### src/rtl/bcd_countdown_timer.sv
// bcd_countdown_timer: DIGITS-wide BCD preset/countdown timer with synchronised
// keys and a multiplexed 7-segment scan driver.
// Build macro LEADING_ZERO_BLANK_EN: blank leading zero digits (digit 0 never blanked).
module bcd_countdown_timer #(
    parameter int unsigned DIGITS   = 2,
    parameter int unsigned TICK_DIV = 1000,
    parameter int unsigned SCAN_DIV = 4
) (
    input  logic                  clk,
    input  logic                  rst,
    input  logic                  btn_inc1,
    input  logic                  btn_inc10,
    input  logic                  btn_start,
    input  logic                  btn_clear,
    output logic [7:0]            seg,
    output logic [DIGITS-1:0]     cat,
    output logic [4*DIGITS-1:0]   value,
    output logic                  running,
    output logic                  done
);

    localparam int unsigned VAL_W   = 4 * DIGITS;
    localparam int unsigned IDX_W   = (DIGITS > 1) ? $clog2(DIGITS) : 1;
    localparam int unsigned TICK_W  = (TICK_DIV > 1) ? $clog2(TICK_DIV) : 1;
    localparam int unsigned SCAN_W  = (SCAN_DIV > 1) ? $clog2(SCAN_DIV) : 1;
    localparam int unsigned K_INC1  = 0;
    localparam int unsigned K_INC10 = 1;
    localparam int unsigned K_START = 2;
    localparam int unsigned K_CLEAR = 3;

    typedef enum logic [1:0] {
        S_IDLE  = 2'd0,
        S_RUN   = 2'd1,
        S_PAUSE = 2'd2
    } state_t;

    // BCD increment starting at digit 'first', carry rippling upward, wraps at all-nines
    function automatic logic [VAL_W-1:0] bcd_inc(input logic [VAL_W-1:0] v, input int unsigned first);
        logic [VAL_W-1:0] r;
        logic             carry;
        r     = v;
        carry = 1'b1;
        for (int unsigned i = 0; i < DIGITS; i++) begin
            if ((i >= first) && carry) begin
                if (v[4*i +: 4] == 4'd9) begin
                    r[4*i +: 4] = 4'd0;
                end else begin
                    r[4*i +: 4] = v[4*i +: 4] + 4'd1;
                    carry       = 1'b0;
                end
            end
        end
        return r;
    endfunction

    // BCD decrement by one with borrow
    function automatic logic [VAL_W-1:0] bcd_dec(input logic [VAL_W-1:0] v);
        logic [VAL_W-1:0] r;
        logic             borrow;
        r      = v;
        borrow = 1'b1;
        for (int unsigned i = 0; i < DIGITS; i++) begin
            if (borrow) begin
                if (v[4*i +: 4] == 4'd0) begin
                    r[4*i +: 4] = 4'd9;
                end else begin
                    r[4*i +: 4] = v[4*i +: 4] - 4'd1;
                    borrow      = 1'b0;
                end
            end
        end
        return r;
    endfunction

    // Segment pattern, bit0=a .. bit6=g, dp off
    function automatic logic [7:0] seg_decode(input logic [3:0] d);
        case (d)
            4'd0:    return 8'h3F;
            4'd1:    return 8'h06;
            4'd2:    return 8'h5B;
            4'd3:    return 8'h4F;
            4'd4:    return 8'h66;
            4'd5:    return 8'h6D;
            4'd6:    return 8'h7D;
            4'd7:    return 8'h07;
            4'd8:    return 8'h7F;
            4'd9:    return 8'h6F;
            default: return 8'h00;
        endcase
    endfunction

    logic [3:0]        sync1_q, sync2_q, hist_q, ev_q;
    state_t            state_q, state_d;
    logic [VAL_W-1:0]  value_q, value_d, dec_c;
    logic [TICK_W-1:0] tick_q, tick_d;
    logic              running_q, done_q, done_d;
    logic [SCAN_W-1:0] scan_cnt_q, scan_cnt_d;
    logic [IDX_W-1:0]  idx_q, idx_d;
    logic [7:0]        seg_q, seg_d;
    logic [DIGITS-1:0] cat_q, cat_d;
    logic [3:0]        digit_c;
    logic              blank_c;

    // Key synchronisers, history and registered rising-edge events
    always_ff @(posedge clk) begin
        if (rst) begin
            sync1_q <= '0;
            sync2_q <= '0;
            hist_q  <= '0;
            ev_q    <= '0;
        end else begin
            sync1_q <= {btn_clear, btn_start, btn_inc10, btn_inc1};
            sync2_q <= sync1_q;
            hist_q  <= sync2_q;
            ev_q    <= sync2_q & ~hist_q;
        end
    end

    // Control state, preset value and tick counter registers
    always_ff @(posedge clk) begin
        if (rst) begin
            state_q   <= S_IDLE;
            value_q   <= '0;
            tick_q    <= '0;
            running_q <= 1'b0;
            done_q    <= 1'b0;
        end else begin
            state_q   <= state_d;
            value_q   <= value_d;
            tick_q    <= tick_d;
            running_q <= (state_d == S_RUN);
            done_q    <= done_d;
        end
    end

    // Next state: clear beats start beats inc10 beats inc1; losers are dropped
    always_comb begin
        state_d = state_q;
        value_d = value_q;
        tick_d  = tick_q;
        done_d  = 1'b0;
        dec_c   = bcd_dec(value_q);
        if (ev_q[K_CLEAR]) begin
            state_d = S_IDLE;
            value_d = '0;
            tick_d  = '0;
        end else begin
            case (state_q)
                S_IDLE: begin
                    if (ev_q[K_START]) begin
                        if (value_q != '0) begin
                            state_d = S_RUN;
                            tick_d  = '0;
                        end
                    end else if (ev_q[K_INC10]) begin
                        value_d = bcd_inc(value_q, 1);
                    end else if (ev_q[K_INC1]) begin
                        value_d = bcd_inc(value_q, 0);
                    end
                end
                S_RUN: begin
                    if (ev_q[K_START]) begin
                        state_d = S_PAUSE;
                    end else if (tick_q == TICK_W'(TICK_DIV - 1)) begin
                        tick_d  = '0;
                        value_d = dec_c;
                        if (dec_c == '0) begin
                            state_d = S_IDLE;
                            done_d  = 1'b1;
                        end
                    end else begin
                        tick_d = tick_q + TICK_W'(1);
                    end
                end
                S_PAUSE: begin
                    if (ev_q[K_START]) begin
                        state_d = S_RUN;
                    end
                end
                default: begin
                    state_d = S_IDLE;
                    tick_d  = '0;
                end
            endcase
        end
    end

    // Scan index/prescaler advance and segment/select generation for current digit
    always_comb begin
        scan_cnt_d = scan_cnt_q + SCAN_W'(1);
        idx_d      = idx_q;
        if (scan_cnt_q == SCAN_W'(SCAN_DIV - 1)) begin
            scan_cnt_d = '0;
            idx_d      = (idx_q == IDX_W'(DIGITS - 1)) ? '0 : idx_q + IDX_W'(1);
        end
        digit_c = 4'd0;
        blank_c = 1'b0;
        for (int unsigned i = 0; i < DIGITS; i++) begin
            if (IDX_W'(i) == idx_q) begin
                digit_c = value_q[4*i +: 4];
            end
        end
`ifdef LEADING_ZERO_BLANK_EN
        blank_c = (idx_q != '0);
        for (int unsigned i = 0; i < DIGITS; i++) begin
            if ((IDX_W'(i) >= idx_q) && (value_q[4*i +: 4] != 4'd0)) begin
                blank_c = 1'b0;
            end
        end
`else
        blank_c = 1'b0;
`endif
        seg_d = blank_c ? 8'h00 : seg_decode(digit_c);
        cat_d = ~(DIGITS'(1) << idx_q);
    end

    // Scan registers and registered display outputs
    always_ff @(posedge clk) begin
        if (rst) begin
            scan_cnt_q <= '0;
            idx_q      <= '0;
            seg_q      <= 8'h00;
            cat_q      <= '1;
        end else begin
            scan_cnt_q <= scan_cnt_d;
            idx_q      <= idx_d;
            seg_q      <= seg_d;
            cat_q      <= cat_d;
        end
    end

    assign seg     = seg_q;
    assign cat     = cat_q;
    assign value   = value_q;
    assign running = running_q;
    assign done    = done_q;

endmodule

### config.mk
export PLATFORM = ihp-sg13g2
export DESIGN_NAME = bcd_countdown_timer
export DESIGN_NICKNAME = d
export VERILOG_FILES = /design/src/rtl/bcd_countdown_timer.sv
export SDC_FILE = /design/constraint.sdc
export NUM_CORES = 1
export LEC_CHECK = 0
export BUFFER_PORTS_ARGS = -buffer_cell sg13g2_buf_2
export CORE_MARGIN = 25
export CORE_UTILIZATION = 40
export CTS_CLUSTER_SIZE = 6
export DETAILED_ROUTE_END_ITERATION = 12
export PLACE_DENSITY = 0.62
export SLEW_MARGIN = 10
export SYNTH_ARGS = -nofsm -noshare
export SYNTH_HDL_FRONTEND = slang
export SYNTH_SLANG_ARGS = --single-unit
### constraint.sdc
create_clock -name clk -period 1.35 [get_ports clk]
set_input_delay 0.27 -clock clk [delete_from_list [all_inputs] [get_ports clk]]
set_output_delay 0.27 -clock clk [all_outputs]
set_load 0.02 [all_outputs]
# After elaboration in Yosys (flattened, before gate mapping)

Memory sizes are Yosys's and may differ from the RTL's. A register that Yosys moved wholly into a read port is not among the register bits.
Cells that the tools add are included.

Output and inout bits: 20
Memories kept: 1
Word-level logic and storage cells: 92
Register bits: 51
Bits in read-only memories: 112
Input bits: 6

Memory list:

| memory           | depth | bits a word | rd ports | clocked after memory_dff | wr ports | RTL line | source |
|---|---|---|---|---|---|---|---|
| (name not given) | 16    | 7           | 1        | 1                        | 0        | 77       | `case (d)` |

Shifts and indexed selects: 1
Reductions and logical operators: 12
Add/sub/neg operators: 7
Bitwise gates (word level): 6
Equal/unequal tests: 16
Mux-type cells: 35

Operator list:

| operator                                             | count |
|---|---|
| two-way mux 10 bit                                   | 4 |
| two-way mux 8 bit                                    | 5 |
| case mux 10 bit (3 select lines)                     | 1 |
| two-way mux 4 bit                                    | 7 |
| case mux 8 bit (2 select lines)                      | 1 |
| two-way mux 2 bit                                    | 7 |
| != test 2 bit (second input constant)                | 7 |
| AND reduction 6 bit                                  | 2 |
| adder 10 x 1 -> 10 bit (second input constant)       | 1 |
| equality test 10 bit (second input constant)         | 1 |
| two-way mux 1 bit                                    | 9 |
| adder 4 x 1 -> 4 bit (second input constant)         | 2 |
| equality test 4 bit (second input constant)          | 2 |
| zero test 4 bit                                      | 2 |
| zero test 8 bit                                      | 1 |
| nonzero test 8 bit                                   | 1 |
| subtractor 4 x 1 -> 4 bit (second input constant)    | 2 |
| != test 3 bit (second input constant)                | 2 |
| case mux 2 bit (3 select lines)                      | 1 |
| OR reduction 5 bit                                   | 1 |
| bitwise AND 4 bit                                    | 1 |
| equality test 2 x 1 -> 1 bit (second input constant) | 2 |
| equality test 2 bit (second input constant)          | 2 |
| NOT 4 bit                                            | 1 |
| 9 further kinds                                      | 12 |

# Depth between registers and ports, before layout

Gate-level depths: netlist of the first run.

Depth in word-level cells: 12
Depth in mapped cells: 7
Mapped depth without buffers: 5

# Worst setup path before layout of the first run

OpenSTA, ideal clock, no wires.

Path type: reg-to-reg
Start: register tick_q[7]
End: register value_q[3] (netlist: value[3])
Data arrival time: 1.118 ns
Cell stages (with the launch flop): 6
Path slack: 0.105 ns
Library setup time: 0.126 ns
Data required time: 1.224 ns
Cells stage by stage: dfrbpq_1 nand4_1 nor4_2 a21oi_2 or3_1 a21oi_1

Word-level cells in the longest chain between the ends: 3

Ends and longest elaborated chain:

| item                                 | RTL line | source |
|---|---|---|
| from (decl)                          | 95       | `logic [TICK_W-1:0] tick_q, tick_d;` |
| from (signal assigned)               | 130      | `tick_q <= tick_d;` |
| equality test 10 bit                 | 164      | `end else if (tick_q == TICK_W'(TICK_DIV - 1)) begin` |
| != test 2 bit (no source line)       | --       |  |
| AND reduction 6 bit (no source line) | --       |  |
| to (signal assigned)                 | 129      | `value_q <= value_d;` |
| to (decl)                            | 94       | `logic [VAL_W-1:0] value_q, value_d, dec_c;` |

No other way between the ends.
A chain may end at the register's enable or synchronous reset.

# Final worst setup path of the first run

Start: register tick_q[5]
End: register value_q[7] (netlist: value[7])

The elaborated chain is that of the path after synthesis.

==> results.txt, run 1 <==
- The flow ran to the end, and the final reports show no timing, DRC or antenna violations.
* Placeable core area: 10,900 µm²
- Number of storage elements in the synthesis netlist: between 40 and 50
- The first detailed-routing pass took 4 iterations.
- After detailed routing, the average wire length per cell comes to 20.2 µm.
- Synth Cell Area: 4580 µm²
- Number of clock sinks seen by CTS: 49
- TritonCTS built the clock tree.
- Setup violations remaining at the end of the flow were counted as 0.
* Height of the chip: roughly 160 µm
* Ratio of final minimum period to clock period: 0.929
- Floorplan die width: 157 µm
- The number of antenna diodes in the final layout is 0.
- Worst Reg2Reg Path Length in Cells: 7
- Headroom to the max-slew limit came out at 0.906.
* CTS root buffer: buf_4
- Setup slack on the worst reg-to-reg path comes out at 0.1 ns.
- Of the total power, combinational logic draws 0.050.
- The slowest stage of the critical path is the or4_1 cell.
- Setup repair after global routing left no endpoint under its margin.
* Ratio of cells with drive above 1 in the final layout: 0.110
- Top achievable clock speed: between 700 and 800 MHz
- Hold buffer count at CTS: 0
- The number of global-route vias before repair came to 2,069.
- Class of the most critical hold timing path: primary input to flip-flop
- All-layer global routing usage: 0.0454
- The number of antenna violations at the first check in global routing is 0.
- Counting buffers and inverters, the worst setup path is 7 cells deep.
* Number of library cell types mapped by synthesis: 31
* Total vias in the final route: 2,076
* Mean Syn Cell Area: 16.3 µm²
- Summed over all failing endpoints, the final setup total negative slack is 0 ns.
* Origin of the critical flop-to-flop path: tick_q[5]
* Port bufs: 24
* Post-Syn Instances: 281
* Weighted congestion reported at the end of routability-driven placement: around 0.49
- Cells traversed along the worst timing path: nand4_1 > or4_1 > a221oi_1 > buf_2 > buf_1 > and3_1 > nor3_1
- The clock tree synthesis step divided the H-tree into 3 levels.
- Largest voltage drop on the vdd net: between 3 and 4 mV
- Seq pwr share: 0.732
- DR vias/cell: 5.45
- Counting the buffers created by CTS gives 9.
- Tap cells: 0
- DR DRC count: 0
- Total net switching power: roughly 430 µW
* Buffer levels on the longest clock path: 2
* Clock network power share: 0.218
* Delay of the slowest cell on the worst path: 0.25 ns
- The count of nets left with antenna violations once routing finished came out at 0.
* Maximum number of pins on one net before global-route repair: 9
* Worst Hold Depth: 2
- For the finished layout, the period the worst path requires is 1.25 ns.
- The setup path with the least slack is of type flip-flop to flip-flop.
- Slew at the pin with the worst max-slew slack: 0.235 ns
* Fin. max-slew vios: 0
- Worst path bufs/invs: 2
* Final layout net count: 382
- Data arrives at the worst endpoint at 1.37 ns.
* Final standard cell area without fillers: 5420 µm²
- YS warnings: 2
* Cell Rows: 27
* Sum of net half-perimeters after detailed placement: about 5.7 mm
- Summing all placed instances gives a cell area of around 5200 µm².
* Number of violations reported at the end of detailed-routing iteration 0: 151
* Area delta synth->final: 18.2%
- Summed over all instances, the cell type with the most area after synthesis is dfrbpq_1.
- Of the total power, the share spent switching nets is 0.158.
* Layout Skew: 0.0106 ns
- R2r endpoint: value[7]
- Share of the synthesized area in the top cell type: 0.524
- Critical path launch point type: flip-flop
- Crit path required time: 1.47 ns
- Source-to-sink clock delay at the later pin of the worst-skew pair: 0.24 ns
- Wire length of the first global-routing pass: 12.7 mm
- For this configuration, the core starts out at a cell density of 0.422.
- For this block, the routed nets add up to between 7 and 8 mm of wire.
- The floorplan step defined a die boundary enclosing between 20,000 and 25,000 µm².
- On the critical path the largest part of the delay comes from simple AND/OR/NAND/NOR gates.
* Worst setup path endpoint: value[7]
* Grt ovf: 0
* Io pins: 26
- Cell internal power was estimated by the tool at 2.31 mW.
- The most used flip-flop cell after synthesis is dfrbpq_1.
- In this run the worst setup path begins at tick_q[5].
- Power density of the placed cells: 506 nW/µm²
* Register area share after synthesis: 0.524
- Max-cap violations: 0
- The worst setup path is captured at a flip-flop.
* Largest cells by area after synthesis: dfrbpq_1, a21oi_1, o21ai_1, nor2b_1, buf_1
* Final Hold Viols: 0
- In this run the worst path has a maximum fanout of 8.
* Max-fanout violation count: 0
- Clock-pin slew was measured on the worst setup and hold paths at ~0.050 ns.
- Static Leak: 356 nW
-- cell families (layout without fill, tap and decap cells) --
| kind of cell | after synthesis | in the layout | synth area share |
|---|---|---|---|
| compound gates | 66 | 66 | 0.141 |
| xor+xnor | 6 | 6 | 0.0190 |
| buf+inv | 31 | 83 | 0.0467 |
| flops | 49 | 49 | 0.524 |
| mux | 5 | 5 | 0.0198 |
| other cells | 2 | 50 | 0.00317 |
| simple gates | 122 | 122 | 0.247 |
-- final cells by class --
cell class | instances | area [µm²]
clock inverters | 7 | 38.1
repair buffers | 59 | 484
fillers | 667 | 5450
inverters | 8 | 43.5
tie cells | 50 | 363
clock buffers | 9 | 131
multi-input cells | 199 | 1960
flip-flops and latches | 49 | 2410
-- metal layers --
| metal | track usage | up-vias | wire length, µm |
|---|---|---|---|
| Metal1 | - | 1151 | - |
| Metal5 | 0 | - | 0 |
| Metal2 | 0.114 | 892 | 4100 |
| Metal4 | 0 | 0 | 166 |
| Metal3 | 0.0721 | 33 | 3420 |
-- worst register-to-register path, stage delays in order (launching register included) --
cell	delay, ns
dfrbpq_2	0.21
nand4_1	0.15
or4_1	0.25
a221oi_1	0.16
buf_2	0.15
buf_1	0.08
and3_1	0.11
nor3_1	0.03
-- placed cells by master (no fill, tap or decap), types with 2 or more instances in the layout --
cell type / synthesis / layout
or4_1: 4 / 4
mux2_1: 5 / 5
xnor2_1: 3 / 3
buf_4: 0 / 10
dfrbpq_2: 0 / 3
and4_1: 2 / 2
nand4_1: 6 / 6
nor2_1: 21 / 21
nor2b_1: 21 / 21
dfrbpq_1: 49 / 46
a22oi_1: 5 / 5
o21ai_1: 24 / 24
nand3b_1: 4 / 4
a21o_1: 3 / 3
xor2_1: 3 / 3
or3_1: 2 / 2
nor3_1: 14 / 14
nand2b_1: 12 / 12
a21oi_1: 29 / 29
buf_1: 21 / 31
and3_1: 2 / 2
nor4_1: 3 / 3
nand3_1: 5 / 5
buf_2: 2 / 27
tiehi: 1 / 49
a221oi_1: 4 / 4
nand2_1: 15 / 15
and2_1: 3 / 3
inv_1: 8 / 15
or2_1: 7 / 7
-- power by group through the flow --
stage / logic (mW) / registers, mW / clock network [mW]
global route: 0.157 / 2.01 / 0.692
detailed placement: 0.136 / 2.03 / 0
global placement: 0.134 / 2.03 / 0
floorplan: 0.0889 / 2.04 / 0
CTS: 0.136 / 2.01 / 0.629
finish: 0.138 / 2.01 / 0.599
-- worst min-delay path by stage --
stage                          from         end  slack (ns)
after detailed placement  hist_q[2]     ev_q[2]        0.22
after global placement    hist_q[1]     ev_q[1]        0.22
after CTS                 btn_clear  sync1_q[3]        0.17
final                     btn_clear  sync1_q[3]        0.19
after global routing      btn_clear  sync1_q[3]        0.16
after floorplan           hist_q[0]     ev_q[0]        0.21
-- timing repair --
action	4_1_cts	5_1_grt
setup buffers	0	4
resized for setup	0	5
setup endpoints to repair	0	11
-- Yosys cell counts (5+ instances only) --
cell / count
nand2_1: 15
o21ai_1: 24
a22oi_1: 5
a21oi_1: 29
buf_1: 21
nor2_1: 21
or2_1: 7
inv_1: 8
mux2_1: 5
dfrbpq_1: 49
nand4_1: 6
nand2b_1: 12
nor2b_1: 21
nor3_1: 14
nand3_1: 5
-- flip-flops by register name, summed over array words and instances, names as in the netlist --
name / cells
hist_q: 4
tick_q: 10
value: 8
ev_q: 4
cat: 2
scan_cnt_q: 2
seg: 7
done: 1
idx_q: 1
sync1_q: 4
sync2_q: 4
state_q: 2
-- through the flow --
| step | power, mW | hold WS (ns) | cells | utilization | setup slack [ns] |
|---|---|---|---|---|---|
| floorplan | 2.13 | 0.214 | 329 | - | 0.105 |
| global placement | 2.17 | 0.218 | 361 | 0.479 | 0.101 |
| detailed placement | 2.17 | 0.219 | 361 | 0.479 | 0.0564 |
| CTS | 2.77 | 0.175 | 377 | 0.495 | 0.0306 |
| global route | 2.85 | 0.158 | 381 | 0.498 | 0.00103 |
| finish | 2.74 | 0.189 | 381 | 0.498 | 0.0962 |
Power figures use the tool's default switching activity.
==> inputs of run 2 (changes only) <==
MAX_ROUTING_LAYER = Metal4   (was not set)
==> results.txt, run 2 (synthesized netlist as in run 1, its figures left out) <==
* Status: finished, final reports clean
- Max-cap violations: 0
- Internal power: 2.31 mW
- The final layout contains 382 nets.
- Buffer levels on the longest clock path: 2
* Highest fanout seen on the critical path: 8
* Cell Rows: 27
* Total CTS buffers: 9
* CTS root buffer: buf_4
- Top library cells by usage in the layout, fill and taps aside: tiehi, dfrbpq_1, buf_1, a21oi_1, buf_2
- Final standard cell area without fillers: 5420 µm²
- For this design the total switching power over the nets is around 440 µW.
- Number of violations reported at the end of detailed-routing iteration 0: 162
- The layout has 667 filler cells.
* RSZ-0062 raised after global routing: no
* Final antenna-violating net count: 0
- Of the total power, the clock network draws 0.219.
- Grt ovf: 0
- Top achievable clock speed: 798 MHz
- For this design the top-level I/O count stands at 26.
* Routed wire length: 7.68 mm
- Data on the critical path is required at its endpoint by about 1.5 ns.
* Weighted congestion reported at the end of routability-driven placement: 0.588
* Wire length of the first global-routing pass: 12.8 mm
- Source-to-sink clock delay at the later pin of the worst-skew pair: ~0.24 ns
- Compared with the post-synthesis result, the final layout area differs by 18.2%.
- The number of cells on the worst reg-to-reg path is 7.
- Total Metal3 wirelength after detailed routing: 3.44 mm
* Setup CP Type: flip-flop to flip-flop
- DR vias/cell: 5.47
- Max reg flops: 10
- Origin of the critical flop-to-flop path: tick_q[5]
- Maximum number of pins on one net before global-route repair: 9
- Floorplan die width: 157 µm
* Worst Hold Endpoint: sync1_q[3]
- On the final layout, the worst hold slack is between 0.15 and 0.2 ns.
* All-layer global routing usage: 0.0629
* Final TNS setup: 0 ns
- The number of max-fanout violations in the final report is 0.
- In this run the power density over the cells is 507 nW/µm².
* Register-to-register path setup slack: between 0.09 and 0.1 ns
* Switch share: 0.159
- Seq pwr share: 0.731
- Static Leak: 356 nW
- Largest voltage drop on the vdd net: 3.98 mV
* Vias in the first global route: 2,075
- The worst pin sits at a relative slew slack of 0.908.
- 0 antenna diodes ended up in the layout.
- DR DRC count: 0
- Number of antenna violations at the first check in global routing: 0
* Critical path capture point type: flip-flop
- The share of total power dissipated in combinational logic is 0.050.
* Reg clk slew, reported paths: around 0.050 ns
- The min-delay analysis places its worst path in the category primary input to flip-flop.
- Total routed wire length on the Metal2 layer: 4.03 mm
- The count of buffers added on input and output ports is 24.
- Before antenna repair, the detailed router went through 4 iterations.
- Leading cell type in the layout, fill and taps excluded: tiehi
- Start point of the worst hold path: btn_clear
- Slew at the pin with the worst max-slew slack: 0.232 ns
* Sum of net half-perimeters after detailed placement: 5.66 mm
- Setup violations remaining at the end of the flow were counted as 0.
* Final standard cell utilization of the core: 0.498
* Placeable core area: 10,900 µm²
- For the finished layout, the period the worst path requires is 1.25 ns.
- Ratio of cells with drive above 1 in the final layout: 0.110
- STA classifies the critical path startpoint as a flip-flop.
- TritonCTS built the clock tree.
- The worst hold path was traced through 2 stages.
* H-tree level count: 3
- Tap cells: 0
* DIE AREA: 24,700 µm²
- Fin. max-slew vios: 0
* Cell area after placement: roughly 5200 µm²
* Total vias in the final route: 2,085
- Per-cell routed wire length: roughly 20 µm
- For this configuration, the core starts out at a cell density of 0.422.
- Final Hold Viols: 0
* Register with the most flip-flops: tick_q
- Metal4 layer wire length in the routed design: 204 µm
- Worst EP arrival: about 1.4 ns
- The number of hold buffers added after CTS was 0.
* Ratio of final minimum period to clock period: 0.928
- Layout Skew: ~0.010 ns
- R2r endpoint: value[7]
- Height of the chip: 157 µm
- Counting every sink on the clock net gives 49.
run 2: cell counts in the layout (fill, tap and decap cells not counted):
Identical to the previous run, type by type.
run 2: area by class of cell:
type	count	area (µm²)	share of cell area
timing repair buffer	59	484	0.0894
inverter	8	43.5	0.00803
multi-input combinational	199	1960	0.361
tie	50	363	0.0669
clock inverter	7	38.1	0.00703
clock buffer	9	131	0.0241
sequential	49	2410	0.444
run 2: worst max-delay path, stage by stage, from the launching register on:
cell	delay, ns
dfrbpq_2	0.21
nand4_1	0.15
or4_1	0.25
a221oi_1	0.16
buf_2	0.15
buf_1	0.08
and3_1	0.11
nor3_1	0.03
run 2: routing by layer:
layer	share of wire	global-route usage
Metal2	0.53	0.114
Metal3	0.45	0.0721
Metal4	0.027	0
Metal5	0	-
run 2: worst max-delay path by stage:
stage	start	endpoint	slack [ns]
2_1_floorplan	tick_q[7]	value[3]	0.11
3_3_place_gp	tick_q[7]	value[1]	0.10
3_5_place_dp	tick_q[7]	value[6]	0.06
4_1_cts	tick_q[7]	value[6]	0.03
5_1_grt	idx_q	seg[3]	0.0008
6_report	tick_q[5]	value[7]	0.1
run 2: power groups by stage:
stage	sequential, mW	clock [mW]	combinational, mW
floorplan	2.04	0	0.0889
global placement	2.03	0	0.134
detailed placement	2.03	0	0.136
CTS	2.01	0.629	0.136
global route	2.01	0.688	0.157
finish	2.01	0.601	0.137
run 2: stage by stage:
stage | cells | power [mW] | setup slack, ns
finish | 381 | 2.75 | 0.0971
global route | 381 | 2.85 | 0.000825
CTS | 377 | 2.77 | 0.0306
detailed placement | 361 | 2.17 | 0.0564
global placement | 361 | 2.17 | 0.101
floorplan | 329 | 2.13 | 0.105
run 2: repair_timing:
item	CTS	global route
endpoints found under the setup margin	0	11
setup buffers	0	4
gates resized for setup	0	5
==> inputs of run 3 (changes only) <==
MAX_ROUTING_LAYER = not set   (was Metal4)
clock period = 1.5 ns   (was 1.35 ns; I/O delays follow)
==> results.txt, run 3 (synthesized netlist as in run 1, its figures left out) <==
- Fin. max-slew vios: 0
* Number of antenna violations at the first check in global routing: 0
* Crit path required time: 1.61 ns
- Largest voltage drop on the vdd net: ~5.6 mV
* Static Leak: 361 nW
- Port bufs: 24
- Wire length of the first global-routing pass: 12.7 mm
- All-layer global routing usage: 0.0453
- Routed wire length: 7.59 mm
- In the layout the commonest cells are dfrbpq_1, tiehi, a21oi_1, buf_1, buf_2.
- RSZ-0062 raised after global routing: no
- Setup violations remaining at the end of the flow were counted as 0.
* Area delta synth->final: 16.6%
* Total CTS buffers: 9
- Worst Reg2Reg Path Length in Cells: 6
* Weighted congestion reported at the end of routability-driven placement: approximately 0.5
* Number of clock sinks seen by CTS: 49
- First-pass detailed-route iteration total: 4
* Top achievable clock speed: 709 MHz
* Reg area: between 2000 and 2500 µm²
- R2r endpoint: value[5]
- H-tree level count: 3
* Max-cap violations: 0
- Max-slew headroom: 0.900
- The register with the most flip-flops in the layout has 10 of them.
- Io pins: 26
* Reg clk slew, reported paths: 0.05 ns
* Post-cts repair resize count: 0
- At the worst endpoint, the arrival time is ~1.5 ns.
- The tightest hold path in the finished design has a slack of 0.216 ns.
* Cell area after placement: 5180 µm²
* Cell Rows: 27
* Highest fanout seen on the critical path: 8
* Hold buffer count at CTS: 0
- Tracing the worst setup path back leads to its startpoint at tick_q[1].
* Buffer levels on the longest clock path: 2
* DR DRC count: 0
- Tap cells: 0
- Clock tree synthesis selected as its root buffer the cell buf_4.
- On the critical path the largest part of the delay comes from simple AND/OR/NAND/NOR gates.
- Critical path capture point type: flip-flop
- The number of antenna diodes in the final layout is 0.
- Number of violations reported at the end of detailed-routing iteration 0: 139
* Register with the most flip-flops: tick_q
* Initial Utilization: 0.422
- The worst setup path is of the flip-flop to flip-flop kind.
- Final cell count without fillers: 373
- The die covers approximately 25,000 µm².
* Floorplan die width: 157 µm
- Power density of the placed cells: between 400 and 500 nW/µm²
* Total vias in the final route: roughly 2.1k
* Clock tree from TritonCTS: built
- Worst setup path endpoint: value[5]
- Maximum number of pins on one net before global-route repair: 9
* Ratio of final minimum period to clock period: 0.940
- The HPWL after detailed placement is 5.65 mm.
- The number of buffers and inverters on the critical path is 1.
- The filler cells instantiated in the layout total 662.
* Final layout net count: 374
* Final Hold Viols: 0
- Setup slack on the worst reg-to-reg path comes out at 0.09 ns.
- Layout Skew: about 0.011 ns
- Class of the most critical hold timing path: primary input to flip-flop
* Multi-input logic area: between 1500 and 2000 µm²
- Time the final worst path needs with I/O delays and setup: around 1.4 ns
* Placeable core area: 10,900 µm²
- STA classifies the critical path startpoint as a flip-flop.
- Summing all non-filler instances in the final layout gives an area of between 5000 and 6000 µm².
* Instance count on the critical path: 6
- Status: finished, final reports clean
- Number of cells after detailed placement: 357
- Once detail routing completed, the nets flagged for antenna violations numbered 0.
- The number of setup buffers added after CTS is 0.
- After routing, the total negative slack on setup checks comes to 0 ns.
* Cells traversed along the worst timing path: nand3_1 > or4_1 > a221oi_1 > buf_1 > a21oi_1 > nor3_1
- In the routed layout, each cell is associated on average with a via count of between 5 and 6.
- Vias in the first global route: 2,143
- The number of max-fanout violations in the final report is 0.
* Final Power: between 2 and 2.5 mW
- The largest individual stage delay along the critical path comes from the cell dfrbpq_1.
- After detailed routing, the average wire length per cell comes to ~20 µm.
- Height of the chip: 157 µm
- Grt ovf: 0
- The worst register-to-register path begins at tick_q[1].
- Source-to-sink clock delay at the later pin of the worst-skew pair: roughly 0.24 ns
- Slew at the pin with the worst max-slew slack: 0.251 ns
- In this design, the stage delay of the slowest critical-path cell is 0.26 ns.
- In the final layout, the share of cells above drive strength 1 is 0.0965.
run 3: cell count changes in the layout (fill, tap and decap cells not counted):
cell and delta:
dfrbpq_2 -3, buf_2 -2, dfrbpq_1 +3, buf_4 -1
buf_1 -5
run 3: per-layer routing:
metal | wire length, µm | track usage
Metal2 | 3970 | 0.113
Metal3 | 3470 | 0.0724
Metal4 | 153 | 0
Metal5 | 0 | 0
run 3: worst min-delay path by stage:
| stage | startpoint | end | depth (start not counted) |
|---|---|---|---|
| global route | btn_inc10 | sync1_q[1] | 2 |
| global placement | hist_q[3] | ev_q[3] | 1 |
| CTS | btn_inc1 | sync1_q[0] | 2 |
| detailed placement | hist_q[2] | ev_q[2] | 1 |
| finish | btn_inc1 | sync1_q[0] | 2 |
| floorplan | hist_q[0] | ev_q[0] | 1 |
run 3: power by group:
group	total, mW	internal, mW	switching [mW]
clock	0.542	0.235	0.306
sequential	1.81	1.79	0.0117
combinational	0.121	0.0475	0.0732
run 3: final cells by class:
type	count	share of cell area
multi-input cells	199	0.366
clock buffers	9	0.0244
clock inverters	7	0.00713
inverters	8	0.00814
repair buffers	51	0.0777
tie cells	50	0.0679
flip-flops and latches	49	0.449
run 3: stage by stage:
stage / setup slack, ns / utilization
2_1_floorplan: 0.255 / -
3_3_place_gp: 0.155 / 0.476
3_5_place_dp: 0.114 / 0.476
4_1_cts: 0.0973 / 0.492
5_1_grt: 0.000901 / 0.492
6_report: 0.0898 / 0.492
